Note: the PDK is modified. The flow below ran on ASAP7 with modified .lib files, in which the cells' delays, pin capacitances and power were randomly rescaled. The results are therefore not those of the original ASAP7. The other PDK files (.lef, .gds, wire RC) are unchanged.

$ cat config.mk
export PLATFORM = asap7
export DESIGN_NAME = tx_arbiter
export DESIGN_NICKNAME = d
export VERILOG_FILES = /design/src/rtl/tx_arbiter.sv
export SDC_FILE = /design/constraint.sdc
export NUM_CORES = 1
export LEC_CHECK = 0
export ABC_AREA = 1
export BUFFER_PORTS_ARGS = -buffer_cell BUFx4_ASAP7_75t_R
export CAP_MARGIN = 30
export CELL_PAD_IN_SITES_DETAIL_PLACEMENT = 0
export CELL_PAD_IN_SITES_GLOBAL_PLACEMENT = 2
export CORE_MARGIN = 1.2
export CORE_UTILIZATION = 30
export CORNER = TC
export CTS_BUF_LIST = BUFx8_ASAP7_75t_R
export DETAILED_ROUTE_END_ITERATION = 6
export PLACE_DENSITY_LB_ADDON = 0.1
export SETUP_SLACK_MARGIN = 5.0
export SLEW_MARGIN = 10
export SYNTH_ARGS = -nofsm -noshare
export SYNTH_HDL_FRONTEND = slang
export SYNTH_SLANG_ARGS = --single-unit
export TC_NLDM_LIB_FILES = /design/modified/asap7sc7p5t_AO_RVT_TT_nldm_211120.lib /design/modified/asap7sc7p5t_INVBUF_RVT_TT_nldm_220122.lib /design/modified/asap7sc7p5t_OA_RVT_TT_nldm_211120.lib /design/modified/asap7sc7p5t_SIMPLE_RVT_TT_nldm_211120.lib /design/modified/asap7sc7p5t_SEQ_RVT_TT_nldm_220123.lib
$ cat constraint.sdc
# times in ps, capacitances in fF
create_clock -name clk -period 204 [get_ports clk]
set_clock_uncertainty 10 [all_clocks]
set_input_delay 20.4 -clock clk [delete_from_list [all_inputs] [get_ports clk]]
set_output_delay 20.4 -clock clk [all_outputs]
set_load 5 [all_outputs]
$ cat src/rtl/tx_arbiter.sv
// tx_arbiter: round-robin arbiter/sequencer sharing one UART transmitter
// among NUM_REQ byte producers. A byte is taken through a valid/ready handshake,
// held in tx_data, and launched with tx_enable. The block then waits for tx_busy
// to rise and then fall before it grants the next byte.
//
// Optional feature: define TX_ARB_WATCHDOG_EN to abort a launch that never sees
// tx_busy rise within LAUNCH_TIMEOUT cycles. When it is undefined, timeout is tied 0.
//
// Ports:
//   clk        system clock
//   reset      synchronous, active-low reset
//   req_valid  per-requester byte-available flags
//   req_data   packed requester bytes, byte i at [i*DATA_WIDTH +: DATA_WIDTH]
//   req_ready  one-hot combinational accept, only in IDLE
//   tx_enable  registered transmitter enable
//   tx_data    registered byte to transmitter
//   tx_busy    transmitter busy
//   grant_id   index of requester owning the current frame
//   active     high from accept until frame completion
//   timeout    one-cycle watchdog abort pulse
module tx_arbiter #(
  parameter int unsigned NUM_REQ        = 4,
  parameter int unsigned DATA_WIDTH     = 8,
  parameter int unsigned LAUNCH_TIMEOUT = 16384,
  localparam int unsigned ID_W          = $clog2(NUM_REQ)
) (
  input  logic                          clk,
  input  logic                          reset,
  input  logic [NUM_REQ-1:0]            req_valid,
  input  logic [NUM_REQ*DATA_WIDTH-1:0] req_data,
  output logic [NUM_REQ-1:0]            req_ready,
  output logic                          tx_enable,
  output logic [DATA_WIDTH-1:0]         tx_data,
  input  logic                          tx_busy,
  output logic [ID_W-1:0]               grant_id,
  output logic                          active,
  output logic                          timeout
);

  // Reject out-of-range configurations at elaboration.
  if (NUM_REQ < 2 || NUM_REQ > 8 || LAUNCH_TIMEOUT == 0) begin : g_bad_cfg
    $error("tx_arbiter: unsupported parameter set");
  end

  typedef enum logic [1:0] {
    IDLE      = 2'd0,
    LAUNCH    = 2'd1,
    WAIT_DONE = 2'd2
  } state_t;

  state_t          state;
  logic [ID_W-1:0] rr_ptr;
  logic [ID_W-1:0] grant_idx;
  logic [ID_W-1:0] next_ptr;
  logic            grant_found;
  logic            accept;
  logic [31:0]     scan_idx;

`ifdef TX_ARB_WATCHDOG_EN
  localparam int unsigned WD_W = $clog2(LAUNCH_TIMEOUT + 1);
  logic [WD_W-1:0] wd_cnt;
`endif

  // First valid requester scanning upward from rr_ptr, wrapping at NUM_REQ.
  always_comb begin
    grant_found = 1'b0;
    grant_idx   = '0;
    scan_idx    = '0;
    for (int unsigned k = 0; k < NUM_REQ; k++) begin
      scan_idx = (32'(rr_ptr) + k) % NUM_REQ;
      if (!grant_found && req_valid[ID_W'(scan_idx)]) begin
        grant_found = 1'b1;
        grant_idx   = ID_W'(scan_idx);
      end
    end
  end

  assign next_ptr = (grant_idx == ID_W'(NUM_REQ - 1)) ? '0 : grant_idx + ID_W'(1);

  // Reset gates the grant so nothing is consumed while reset is held.
  assign accept    = reset && (state == IDLE) && !tx_busy && grant_found;
  assign req_ready = accept ? (NUM_REQ'(1) << grant_idx) : '0;

`ifndef TX_ARB_WATCHDOG_EN
  assign timeout = 1'b0;
`endif

  // Sequencer: state and all registered outputs.
  always_ff @(posedge clk) begin
    if (!reset) begin
      state     <= IDLE;
      tx_enable <= 1'b0;
      tx_data   <= '0;
      grant_id  <= '0;
      active    <= 1'b0;
      rr_ptr    <= '0;
`ifdef TX_ARB_WATCHDOG_EN
      timeout   <= 1'b0;
      wd_cnt    <= '0;
`endif
    end else begin
`ifdef TX_ARB_WATCHDOG_EN
      timeout <= 1'b0;
`endif
      case (state)
        IDLE: begin
          if (accept) begin
            tx_data   <= req_data[32'(grant_idx)*DATA_WIDTH +: DATA_WIDTH];
            grant_id  <= grant_idx;
            active    <= 1'b1;
            rr_ptr    <= next_ptr;
            tx_enable <= 1'b1;
            state     <= LAUNCH;
`ifdef TX_ARB_WATCHDOG_EN
            wd_cnt    <= '0;
`endif
          end
        end
        LAUNCH: begin
          if (tx_busy) begin
            tx_enable <= 1'b0;
            state     <= WAIT_DONE;
          end
`ifdef TX_ARB_WATCHDOG_EN
          // Abort on the LAUNCH_TIMEOUT-th edge after entry; the byte is dropped.
          else if (wd_cnt == WD_W'(LAUNCH_TIMEOUT - 1)) begin
            tx_enable <= 1'b0;
            active    <= 1'b0;
            timeout   <= 1'b1;
            state     <= IDLE;
          end else begin
            wd_cnt <= wd_cnt + WD_W'(1);
          end
`endif
        end
        WAIT_DONE: begin
          if (!tx_busy) begin
            active <= 1'b0;
            state  <= IDLE;
          end
        end
        default: state <= IDLE;
      endcase
    end
  end

endmodule

$ cat asap7_excerpts/config.mk
# From asap7/config.mk (excerpt)
# A value set with ?= is a default, which the design's own settings replace.
export DONT_USE_CELLS          = *x1p*_ASAP7* *xp*_ASAP7*
export DONT_USE_CELLS          += SDF* ICG*
export IO_PLACER_H             ?= M4
export IO_PLACER_V             ?= M5
export PLACE_DENSITY ?= 0.60
export MIN_ROUTING_LAYER       ?= M2
export MIN_CLK_ROUTING_LAYER   ?= M4
export MAX_ROUTING_LAYER       ?= M7
$ cat asap7_excerpts/tech.lef
# From asap7/lef/asap7_tech_1x_201209.lef (excerpt)
LAYER M2
  TYPE ROUTING ;
  DIRECTION HORIZONTAL ;
  WIDTH 0.018 ;
  PITCH 0.045 0.036 ;
END M2
LAYER M3
  TYPE ROUTING ;
  DIRECTION VERTICAL ;
  PITCH 0.036 ;
  WIDTH 0.018 ;
END M3
LAYER M4
  TYPE ROUTING ;
  DIRECTION HORIZONTAL ;
  PITCH 0.048 ;
  WIDTH 0.024 ;
END M4
LAYER M5
  TYPE ROUTING ;
  DIRECTION VERTICAL ;
  PITCH 0.048 ;
  WIDTH 0.024 ;
END M5
LAYER M6
  TYPE ROUTING ;
  DIRECTION HORIZONTAL ;
  PITCH 0.064 ;
  WIDTH 0.032 ;
END M6
LAYER M7
  TYPE ROUTING ;
  DIRECTION VERTICAL ;
  PITCH 0.064 ;
  WIDTH 0.032 ;
  TYPE ROUTING ;
  DIRECTION VERTICAL ;
END M7
# From asap7/lef/asap7sc7p5t_28_R_1x_220121a.lef (excerpt)
SITE asap7sc7p5t
  CLASS CORE ;
  SIZE 0.054 BY 0.270 ;
END asap7sc7p5t
$ cat asap7_excerpts/setRC.tcl
# From asap7/setRC.tcl (excerpt)
# kohm/um and fF/um, for estimates until the routed wires are extracted.
set_layer_rc -layer M2 -resistance 4.62311E-02 -capacitance 1.84542E-01
set_layer_rc -layer M3 -resistance 3.63251E-02 -capacitance 1.53955E-01
set_layer_rc -layer M4 -resistance 2.03083E-02 -capacitance 1.89434E-01
set_layer_rc -layer M5 -resistance 1.93005E-02 -capacitance 1.71593E-01
set_layer_rc -layer M6 -resistance 1.18619E-02 -capacitance 1.76146E-01
set_layer_rc -layer M7 -resistance 1.25311E-02 -capacitance 1.47030E-01
set_wire_rc -signal -resistance 3.23151E-02 -capacitance 1.73323E-01
set_wire_rc -clock -resistance 5.13971E-02 -capacitance 1.44549E-01
$ cat asap7_excerpts/modified/cells.lib
/* modified .lib: these are not the original PDK's values */
/* Excerpt of the modified library that the flow read. It holds, for a selection of cell families,
   the type with the most instances after synthesis. It also covers part of the worst setup path
   after layout. Delay tables are given for some arcs of that path, cut to the rows and columns near
   its slews and loads. Of an arc's conditions, only those that set its delay on the path are kept.
   Further tables are examples, with their first few index points only. All files have the units and
   conditions of the first. Other cells, attributes and tables are omitted. */
/* /design/modified/asap7sc7p5t_AO_RVT_TT_nldm_211120.lib (modified) */
library (asap7sc7p5t_AO_RVT_TT_nldm_211120) {
  delay_model : table_lookup;
  capacitive_load_unit (1,ff);
  leakage_power_unit : "1pW";
  time_unit : "1ps";
  voltage_unit : "1V";
  nom_voltage : 0.7;
  lu_table_template (delay_template_7x7_x1) {
    variable_1 : input_net_transition;
    variable_2 : total_output_net_capacitance;
  }
  cell (AOI21x1_ASAP7_75t_R) {
    area : 0.11664;
    leakage_power () {
      value : 73.6362;
    }
    pin (Y) {
      direction : output;
      function : "(!A1 * !B) + (!A2 * !B)";
      timing () {
        related_pin : "A1";
        timing_sense : negative_unate;
        timing_type : combinational;
        cell_rise (delay_template_7x7_x1) {
          index_1 ("5, 10");
          index_2 ("0.36, 0.72");
          values ( \
            "8.14175, 9.66436", \
            "9.38451, 10.8927" \
          );
        }
      }
    }
    pin (A1) {
      direction : input;
      capacitance : 1.05689;
    }
    pin (A2) {
      direction : input;
      capacitance : 0.915125;
    }
    pin (B) {
      direction : input;
      capacitance : 1.07765;
    }
  }
}
/* /design/modified/asap7sc7p5t_INVBUF_RVT_TT_nldm_220122.lib (modified) */
library (asap7sc7p5t_INVBUF_RVT_TT_nldm_211120) {
  lu_table_template (delay_template_7x7_x1) {
    variable_1 : input_net_transition;
    variable_2 : total_output_net_capacitance;
  }
  cell (BUFx2_ASAP7_75t_R) {
    area : 0.0729;
    leakage_power () {
      value : 105.048;
    }
    pin (Y) {
      direction : output;
      function : "A";
    }
    pin (A) {
      direction : input;
      capacitance : 0.534279;
    }
  }
  cell (BUFx6f_ASAP7_75t_R) {
    area : 0.1458;
    pin (Y) {
      direction : output;
      function : "A";
      timing () {
        related_pin : "A";
        timing_sense : positive_unate;
        timing_type : combinational;
        cell_fall (delay_template_7x7_x1) {
          index_1 ("5, 10, 20, 40");
          index_2 ("2.88, 5.76, 11.52, 23.04");
          values ( \
            "10.6234, 12.1299, 14.6489, 19.1455", \
            "11.8495, 13.3573, 15.8814, 20.3848", \
            "14.2445, 15.7309, 18.2553, 22.748", \
            "18.2734, 19.8335, 22.4457, 26.9752" \
          );
        }
      }
    }
    pin (A) {
      direction : input;
      capacitance : 1.20287;
    }
  }
  cell (INVx1_ASAP7_75t_R) {
    area : 0.04374;
    leakage_power () {
      value : 54.2283;
    }
    pin (Y) {
      direction : output;
      function : "!A";
      timing () {
        related_pin : "A";
        timing_sense : negative_unate;
        timing_type : combinational;
        cell_rise (delay_template_7x7_x1) {
          index_1 ("5, 10");
          index_2 ("0.72, 1.44");
          values ( \
            "7.73601, 11.0222", \
            "9.74328, 13.0098" \
          );
        }
      }
    }
    pin (A) {
      direction : input;
      capacitance : 0.613729;
    }
  }
}
/* /design/modified/asap7sc7p5t_OA_RVT_TT_nldm_211120.lib (modified) */
library (asap7sc7p5t_OA_RVT_TT_nldm_211120) {
  lu_table_template (delay_template_7x7_x1) {
    variable_1 : input_net_transition;
    variable_2 : total_output_net_capacitance;
  }
  cell (OA211x2_ASAP7_75t_R) {
    area : 0.11664;
    leakage_power () {
      value : 148.939;
    }
    pin (Y) {
      direction : output;
      function : "(A1 * B * C) + (A2 * B * C)";
      timing () {
        related_pin : "A1";
        timing_sense : positive_unate;
        timing_type : combinational;
        cell_rise (delay_template_7x7_x1) {
          index_1 ("5, 10, 20");
          index_2 ("1.44, 2.88");
          values ( \
            "29.4356, 34.1201", \
            "31.0122, 35.7026", \
            "34.4753, 39.1487" \
          );
        }
      }
    }
    pin (A1) {
      direction : input;
      capacitance : 0.624758;
    }
    pin (A2) {
      direction : input;
      capacitance : 0.661642;
    }
    pin (B) {
      direction : input;
      capacitance : 0.504079;
    }
    pin (C) {
      direction : input;
      capacitance : 0.517701;
    }
  }
}
/* /design/modified/asap7sc7p5t_SIMPLE_RVT_TT_nldm_211120.lib (modified) */
library (asap7sc7p5t_SIMPLE_RVT_TT_nldm_211120) {
  lu_table_template (delay_template_7x7_x1) {
    variable_1 : input_net_transition;
    variable_2 : total_output_net_capacitance;
  }
  power_lut_template (power_template_7x7_x1) {
    variable_1 : input_transition_time;
    variable_2 : total_output_net_capacitance;
  }
  cell (AND2x2_ASAP7_75t_R) {
    area : 0.08748;
    leakage_power () {
      value : 89.8716;
    }
    pin (Y) {
      direction : output;
      function : "(A * B)";
    }
    pin (A) {
      direction : input;
      capacitance : 0.507492;
    }
    pin (B) {
      direction : input;
      capacitance : 0.552638;
    }
  }
  cell (AND2x4_ASAP7_75t_R) {
    area : 0.1458;
    pin (Y) {
      direction : output;
      function : "(A * B)";
      timing () {
        related_pin : "A";
        timing_sense : positive_unate;
        timing_type : combinational;
        cell_fall (delay_template_7x7_x1) {
          index_1 ("5, 10");
          index_2 ("2.88, 5.76, 11.52");
          values ( \
            "15.6264, 18.1226, 22.3999", \
            "17.0412, 19.5425, 23.8212" \
          );
        }
      }
    }
    pin (A) {
      direction : input;
      capacitance : 1.07396;
    }
    pin (B) {
      direction : input;
      capacitance : 1.03574;
    }
  }
  cell (NAND2x1_ASAP7_75t_R) {
    area : 0.08748;
    leakage_power () {
      value : 104.008;
    }
    pin (Y) {
      direction : output;
      function : "(!A) + (!B)";
      timing () {
        related_pin : "B";
        timing_sense : negative_unate;
        timing_type : combinational;
        cell_rise (delay_template_7x7_x1) {
          index_1 ("5, 10");
          index_2 ("1.44, 2.88, 5.76");
          values ( \
            "7.34886, 11.1002, 18.448", \
            "8.4279, 12.1871, 19.579" \
          );
        }
      }
      internal_power () {
        related_pin : "B";
        rise_power (power_template_7x7_x1) {
          index_1 ("5, 10, 20");
          index_2 ("0.72, 1.44");
          values ( \
            "0.201651, 0.209672", \
            "0.193718, 0.200002", \
            "0.18587, 0.190652" \
          );
        }
      }
    }
    pin (A) {
      direction : input;
      capacitance : 1.18822;
    }
    pin (B) {
      direction : input;
      capacitance : 1.1884;
    }
  }
  cell (NOR2x1_ASAP7_75t_R) {
    area : 0.08748;
    leakage_power () {
      value : 56.6233;
    }
    pin (Y) {
      direction : output;
      function : "(!A * !B)";
      internal_power () {
        related_pin : "B";
        rise_power (power_template_7x7_x1) {
          index_1 ("5, 10, 20");
          index_2 ("0.72, 1.44, 2.88");
          values ( \
            "0.262293, 0.267434, 0.271127", \
            "0.253977, 0.261887, 0.264081", \
            "0.248268, 0.252482, 0.257165" \
          );
        }
      }
    }
    pin (A) {
      direction : input;
      capacitance : 0.941278;
    }
    pin (B) {
      direction : input;
      capacitance : 0.956149;
    }
  }
  cell (NOR2x2_ASAP7_75t_R) {
    area : 0.1458;
    pin (Y) {
      direction : output;
      function : "(!A * !B)";
      timing () {
        related_pin : "A";
        timing_sense : negative_unate;
        timing_type : combinational;
        cell_fall (delay_template_7x7_x1) {
          index_1 ("10, 20");
          index_2 ("1.44, 2.88, 5.76, 11.52");
          values ( \
            "8.14921, 10.0666, 13.8249, 21.2361", \
            "10.5975, 12.8123, 16.587, 23.9588" \
          );
        }
      }
    }
    pin (A) {
      direction : input;
      capacitance : 1.81494;
    }
    pin (B) {
      direction : input;
      capacitance : 1.92778;
    }
  }
  cell (OR4x1_ASAP7_75t_R) {
    area : 0.10206;
    leakage_power () {
      value : 91.4917;
    }
    pin (Y) {
      direction : output;
      function : "(A) + (B) + (C) + (D)";
      timing () {
        related_pin : "A";
        timing_sense : positive_unate;
        timing_type : combinational;
        cell_rise (delay_template_7x7_x1) {
          index_1 ("5, 10");
          index_2 ("0.72, 1.44, 2.88");
          values ( \
            "10.9322, 13.4154, 18.132", \
            "12.305, 14.7765, 19.4975" \
          );
        }
      }
    }
    pin (A) {
      direction : input;
      capacitance : 0.769066;
    }
    pin (B) {
      direction : input;
      capacitance : 0.711893;
    }
    pin (C) {
      direction : input;
      capacitance : 0.706632;
    }
    pin (D) {
      direction : input;
      capacitance : 0.731729;
    }
  }
  cell (TIELOx1_ASAP7_75t_R) {
    area : 0.04374;
    leakage_power () {
      value : 1.5397;
    }
    pin (L) {
      direction : output;
      function : "0";
    }
  }
  cell (XOR2x2_ASAP7_75t_R) {
    area : 0.16038;
    leakage_power () {
      value : 208.187;
    }
    pin (Y) {
      direction : output;
      function : "(A * !B) + (!A * B)";
      timing () {
        related_pin : "B";
        timing_sense : negative_unate;
        timing_type : combinational;
        when : "A";
        cell_rise (delay_template_7x7_x1) {
          index_1 ("10, 20");
          index_2 ("1.44, 2.88, 5.76");
          values ( \
            "32.5612, 36.1622, 42.3276", \
            "35.8524, 39.453, 45.6368" \
          );
        }
      }
    }
    pin (A) {
      direction : input;
      capacitance : 1.16025;
    }
    pin (B) {
      direction : input;
      capacitance : 1.22476;
    }
  }
}
/* /design/modified/asap7sc7p5t_SEQ_RVT_TT_nldm_220123.lib (modified) */
library (asap7sc7p5t_SEQ_RVT_TT_nldm_220123) {
  lu_table_template (delay_template_7x7) {
    variable_1 : input_net_transition;
    variable_2 : total_output_net_capacitance;
  }
  power_lut_template (passive_power_template_7x1) {
    variable_1 : input_transition_time;
  }
  cell (DFFHQNx1_ASAP7_75t_R) {
    area : 0.2916;
    leakage_power () {
      value : 192.979;
    }
    pin (QN) {
      direction : output;
      function : "IQN";
      timing () {
        related_pin : "CLK";
        timing_sense : non_unate;
        timing_type : rising_edge;
        cell_fall (delay_template_7x7) {
          index_1 ("10, 20");
          index_2 ("0.72, 1.44");
          values ( \
            "30.1666, 33.5146", \
            "32.2603, 35.6092" \
          );
        }
      }
    }
    pin (CLK) {
      direction : input;
      capacitance : 0.669378;
      internal_power () {
        when : "(!D * !QN)";
        fall_power (passive_power_template_7x1) {
          index_1 ("5, 10");
          values ( \
            "0.723035, 0.71871" \
          );
        }
      }
    }
    pin (D) {
      direction : input;
      capacitance : 0.787939;
    }
    ff (IQN,IQNN) {
      clocked_on : "CLK";
      next_state : "!D";
    }
  }
}
Results with the modified .lib:
* Word level (Yosys, flattened, before mapping)
Index checks and enable logic that the tools add are counted.
Word-level totals: register bits after elaboration 16, output and inout bits 17
Cells by class: add/sub/neg operators 4, magnitude comparators 4, equal/unequal tests 6, shift operators 2, muxes and demuxes 27, reductions and logical operators 17
Operators with widths (count):
- $shiftx 32x6->8 | 1
- $mux 2 | 8
- $lt 2x3->1 const B | 4
- $mux 1 | 11
- $reduce_and 3->1 | 3
- $bmux 1 s2 | 4
- $logic_and 1x1->1 | 6
- $ne 2x2->1 const B | 3
- $pmux 2 s3 | 1
- $add 2x1->2 const B | 2
- $add 2x2->2 const B | 2
- $eq 2x2->1 const B | 2
- $logic_not 1->1 | 4
- $mux 4 | 1
- $pmux 1 s2 | 2
- $reduce_bool 2->1 | 2
- $shl 1x2->4 const A | 1
- $eq 2x1->1 const B | 1
- $logic_not 2->1 | 1
- $reduce_and 2->1 | 1

* Logic depth before layout (Yosys ltp)
depth in word-level cells 15, mapped depth 14, gate-level depth less buffers 13

* Least setup slack after synthesis
Ideal clock, no wire load.
path kind register -> output, from register rr_ptr[0], to output port req_ready[2], arrival 212.7 ps, setup slack -39.1 ps, stages on the path, launching flop included 11, path buffers 1, path through DFFHQNx1 BUFx12f XOR2x2 NAND2x1 NAND2x2 NAND2x1 NAND2x1 NOR2x2 NOR2x2 NAND2x1 INVx1
On the way: cells in the longest elaborated chain, start to end 14
Ends and longest elaborated chain:
- start: declaration | line 52 | logic [ID_W-1:0] rr_ptr;
- start signal: assignment | line 111 | rr_ptr <= next_ptr;
- branches (longest 13 deep; another with $add 2x1->2)
- $mux 4 * | line 82 | assign req_ready = accept ? (NUM_REQ'(1) << grant_idx) : '0;
- end: declaration | line 31 | output logic [NUM_REQ-1:0] req_ready,
Every way passes the cells marked *. The select of a mux whose other input is x is not followed.

* Worst setup path after layout
from register rr_ptr[0], to output port req_ready[1]
The elaborated chain is that of the path after synthesis.

* The excerpt's cells in the synthesized netlist
Cells by type:
- NAND2x1 | count 67, area of all instances 5.861 um^2
- INVx1 | count 40, area of all instances 1.750 um^2
- NOR2x1 | count 31, area of all instances 2.712 um^2
- DFFHQNx1 | count 16, area of all instances 4.666 um^2
- BUFx2 | count 7, area of all instances 0.510 um^2
- NOR2x2 | count 6, area of all instances 0.875 um^2
- AOI21x1 | count 6, area of all instances 0.700 um^2
- AND2x2 | count 3, area of all instances 0.262 um^2
- AND2x4 | count 2, area of all instances 0.292 um^2
- XOR2x2 | count 1, area of all instances 0.160 um^2
- BUFx6f | count 1, area of all instances 0.146 um^2
- OA211x2 | count 1, area of all instances 0.117 um^2
- OR4x1 | count 1, area of all instances 0.102 um^2
- TIELOx1 | count 1, area of all instances 0.044 um^2
- types not in the excerpt (11) | count 60, area of all instances 8.763 um^2
- all cells | count 243, area of all instances 26.958 um^2

* Slew, load and delay along the final worst setup path
Loads are pin plus wire capacitance. Wire resistance can move a delay away from a plain table lookup.
Launch: path kind register -> output, launch clock arrival 29.2 ps
Arcs:
- DFFHQNx1 | pins CLK->QN, edge in and out rise->fall, wire delay to the input 0.0 ps, input slew 10.3 ps, output load 1.21 fF, cell delay 32.5 ps, output arrival 61.7 ps
- BUFx6f | pins A->Y, edge in and out fall->fall, wire delay to the input 0.0 ps, input slew 14.6 ps, output load 15.13 fF, cell delay 17.4 ps, output arrival 79.1 ps
- XOR2x2 | pins B->Y, edge in and out fall->rise, wire delay to the input 0.6 ps, input slew 16.4 ps, output load 3.62 fF, cell delay 39.7 ps, output arrival 119.5 ps
- NAND2x1 | pins A->Y, edge in and out rise->fall, wire delay to the input 0.3 ps, input slew 21.2 ps, output load 2.28 fF, cell delay 10.1 ps, output arrival 129.9 ps
- NAND2x2 | pins A->Y, edge in and out fall->rise, wire delay to the input 0.2 ps, input slew 12.6 ps, output load 4.43 fF, cell delay 12.1 ps, output arrival 142.2 ps
- NAND2x1 | pins A->Y, edge in and out rise->fall, wire delay to the input 0.1 ps, input slew 17.2 ps, output load 1.23 fF, cell delay 7.5 ps, output arrival 149.8 ps
- NAND2x1 | pins B->Y, edge in and out fall->rise, wire delay to the input 0.1 ps, input slew 7.8 ps, output load 2.12 fF, cell delay 9.6 ps, output arrival 159.5 ps
- NOR2x2 | pins A->Y, edge in and out rise->fall, wire delay to the input 0.4 ps, input slew 16.8 ps, output load 4.54 fF, cell delay 13.9 ps, output arrival 173.8 ps
- AND2x4 | pins B->Y, edge in and out fall->fall, wire delay to the input 0.5 ps, input slew 17.4 ps, output load 1.78 fF, cell delay 17.4 ps, output arrival 191.6 ps
- AND2x4 | pins A->Y, edge in and out fall->fall, wire delay to the input 0.1 ps, input slew 6.4 ps, output load 2.23 fF, cell delay 15.4 ps, output arrival 207.1 ps
- BUFx6f | pins A->Y, edge in and out fall->fall, wire delay to the input 0.4 ps, input slew 7.2 ps, output load 5.15 fF, cell delay 12.1 ps, output arrival 219.6 ps
End of the path: arrival 220.1 ps, required time 173.6 ps, setup slack -46.5 ps

Results with the modified .lib:
==> flow_summary.ini <==
[status]
status = complete, but fails checks
violations = negative setup slack

[synth]
yosysMostFrequentCell = NAND2x1
synth_fp_nets = 282
async_flop_share = 0
yosys.area.top_type = NAND2x1
ys_types = 25
synth_warnings = 1
ys.flop_type = DFFHQNx1
synth_area_per_cell_sq_um = 0.111
ys_ff_latch = 16
yosysSeqAreaShare = 0.173
synthesis.instances = 243
synth.cells.most_frequent = NAND2x1, INVx1, NOR2x1, NAND3x1, DFFHQNx1
synth.top_cell.area_share = 0.217
synth_area_leaders = NAND2x1, NAND3x1, DFFHQNx1, NOR2x1, INVx1
netlist_area_sq_um = 27.0

[route]
wl_um = 581
postRouteAntennaNets = 0
route.vias.total = 2078
drt_pass1_iterations = 4
drc = 0
wl_per_cell_um = 1.38
viasPerCell = 4.95
drt_iter0_markers = 19

[setup_path]
cp_slowest_cell = XOR2x2
criticalPathCategory = register to primary output
critPathTopFamily = simple AND/OR/NAND/NOR gates
critPathMaxFanout = 8
worst_setup_path_end_kind = primary output
cpMostUsedCell = NAND2x1
r2r_cells = 16
crit_required_ps = 174
crit_path_cell_trace = BUFx6f, XOR2x2, NAND2x1, NAND2x2, NAND2x1, NAND2x1, NOR2x2, AND2x4, AND2x4, BUFx6f
crit_buf_inv = 2
arrival_ps = 220
cpPeakStageDelay_ps = 40
worst-path-stages = 10
worstSetupStartpointType = register

[sta]
fmax_mhz = 3990
setup_viol = 16
worstMarginPinSlew_ps = 41.8
drv_slew = 0
fin_crit_ps = 250
setup_slack_ps = -46.5
fin_crit_sh = 1.23
rsz0062_at_grt = yes
hold_ws_ps = 15.4
relSlewSlack = 0.869
hold_viol = 0

[clock_network]
cts_hold_buf = 0
clock-sinks = 16
clockBufferDepth = 2
clk_pin_slew_ps = 10
cts_tree = done
numCtsBuffers = 3
insertion_delay_ps = 29
clockRootBuffer = BUFx8
htree_levels = 1

[global_route]
grt_pass1_vias = 2121
grt_pass1_wl_um = 943
overflow = 0
grt_start_max_net_pins = 12
grt_usage = 0.0521

[hold_path]
hold-path-cell-count = 3
holdCritPathClass = primary input to register

[pwr]
leakage_uw = 0.0371
p_per_area_nw_per_um2 = 16700
peakVddDrop_mv = 4.56

[floorplanning]
coreArea_sq_um = 86.3
die_area_sq_um = 141
dieHeight_um = 11.9
rows = 34
ios = 56
chipWidth_um = 11.9
start_util = 0.313

[placed_design]
dpl_cell_area_sq_um = 37.8
numPortBuffers = 54
hpwl_um = 487
dp_cells = 400
place_congestion = 0.531

[final_layout]
drive_above_1_share = 0.497
syn2layout_area_growth_pct = 58.0
fin_area_sq_um = 42.6
stdcell_count = 420
fin_nets = 393
num_antenna_cells = 0

[flow_run]
drv_cap = 0
==> logic make-up after synthesis <==
group	Yosys count	share of synthesized area
XOR/XNOR	1	0.00595
AND/OR/NAND/NOR	153	0.621
flip-flops	16	0.173
buffers and inverters	57	0.132
AO/OA/AOI/OAI	15	0.0660
other	1	0.00162
==> report_power, final <==
part / total [uW] / switching [uW] / leakage (uW) / internal, uW
Clock: 99.6 / 37.6 / 0.000551 / 62.0
Sequential: 145 / 4.55 / 0.00301 / 140
Combinational: 468 / 244 / 0.0335 / 224
Total: 713 / 287 / 0.0371 / 426
==> worst register-to-register path, stage by stage (launching register included) <==
cell and delay, ps:
DFFHQNx1 33, BUFx6f 17, INVx11 16, BUFx6f 13, NAND2x2 4, AOI21x1 16, NOR2x1 14, NAND2x1 17
NAND2x1 12, NAND2x2 12, BUFx3 12, BUFx6f 14, NAND3x1 13, NAND3x2 13, NAND2x1 7, NOR2x1 8
NOR2x1 7
==> what timing repair did <==
action / CTS / global route
gates cloned: 1 / 0
setup buffers: 12 / 4
gates resized for setup: 34 / 6
setup endpoints to repair: 16 / 16
pin swaps: 42 / 22
==> sequential cells by signal, summed over array words and instances (netlist names) <==
register,cells
active,1
tx_data,8
state,2
rr_ptr,2
tx_enable,1
grant_id,2
==> layout by cell type, fill, tap and decap left out, drive strengths merged <==
cell type	instances
NAND2	79
NOR2	37
AO32	3
NAND3	30
AND3	1
AOI21	6
AND2	5
INV	46
AO21	3
AOI211	2
DFFHQN	16
TIELO	1
OA211	1
BUF	120
OR4	1
XOR2	1
==> layout make-up <==
class                      instances  area, sq um
clock buffer                       3        0.525
timing repair inverter             1        0.117
multi-input combinational        169         20.7
fill                             493         43.7
sequential                        16         4.67
tie                                1       0.0437
inverter                          45         2.22
tap                               68         1.98
timing repair buffer             117         12.3
==> metal layers <==
metal / GRT usage / wire length [um]
M2: 0.120 / 248
M3: 0.0984 / 262
M4: 0.0165 / 37
M5: 0.0191 / 33
M6: 0 / 0
M7: 0 / 0
==> path summary, 6_finish.rpt <==
| path | startpoint | end | slack, ps |
|---|---|---|---|
| worst max-delay path | rr_ptr[0] | req_ready[1] | -46 |
| worst min-delay path | reset | rr_ptr[0] | 15 |
| worst max register to register | rr_ptr[0] | tx_data[7] | -38 |
| worst min register to register | grant_id[1] | grant_id[1] | 33 |
==> metrics by stage <==
| step | TNS [ps] | utilization | power [uW] | setup WS (ps) |
|---|---|---|---|---|
| floorplan | -342 | - | 413 | -29.2 |
| global placement | -417 | 0.438 | 533 | -30.7 |
| detailed placement | -416 | 0.438 | 532 | -30.0 |
| CTS | -511 | 0.484 | 700 | -47.5 |
| global route | -690 | 0.494 | 737 | -55.8 |
| finish | -548 | 0.494 | 713 | -46.5 |
(Power assumes the default switching activity.)
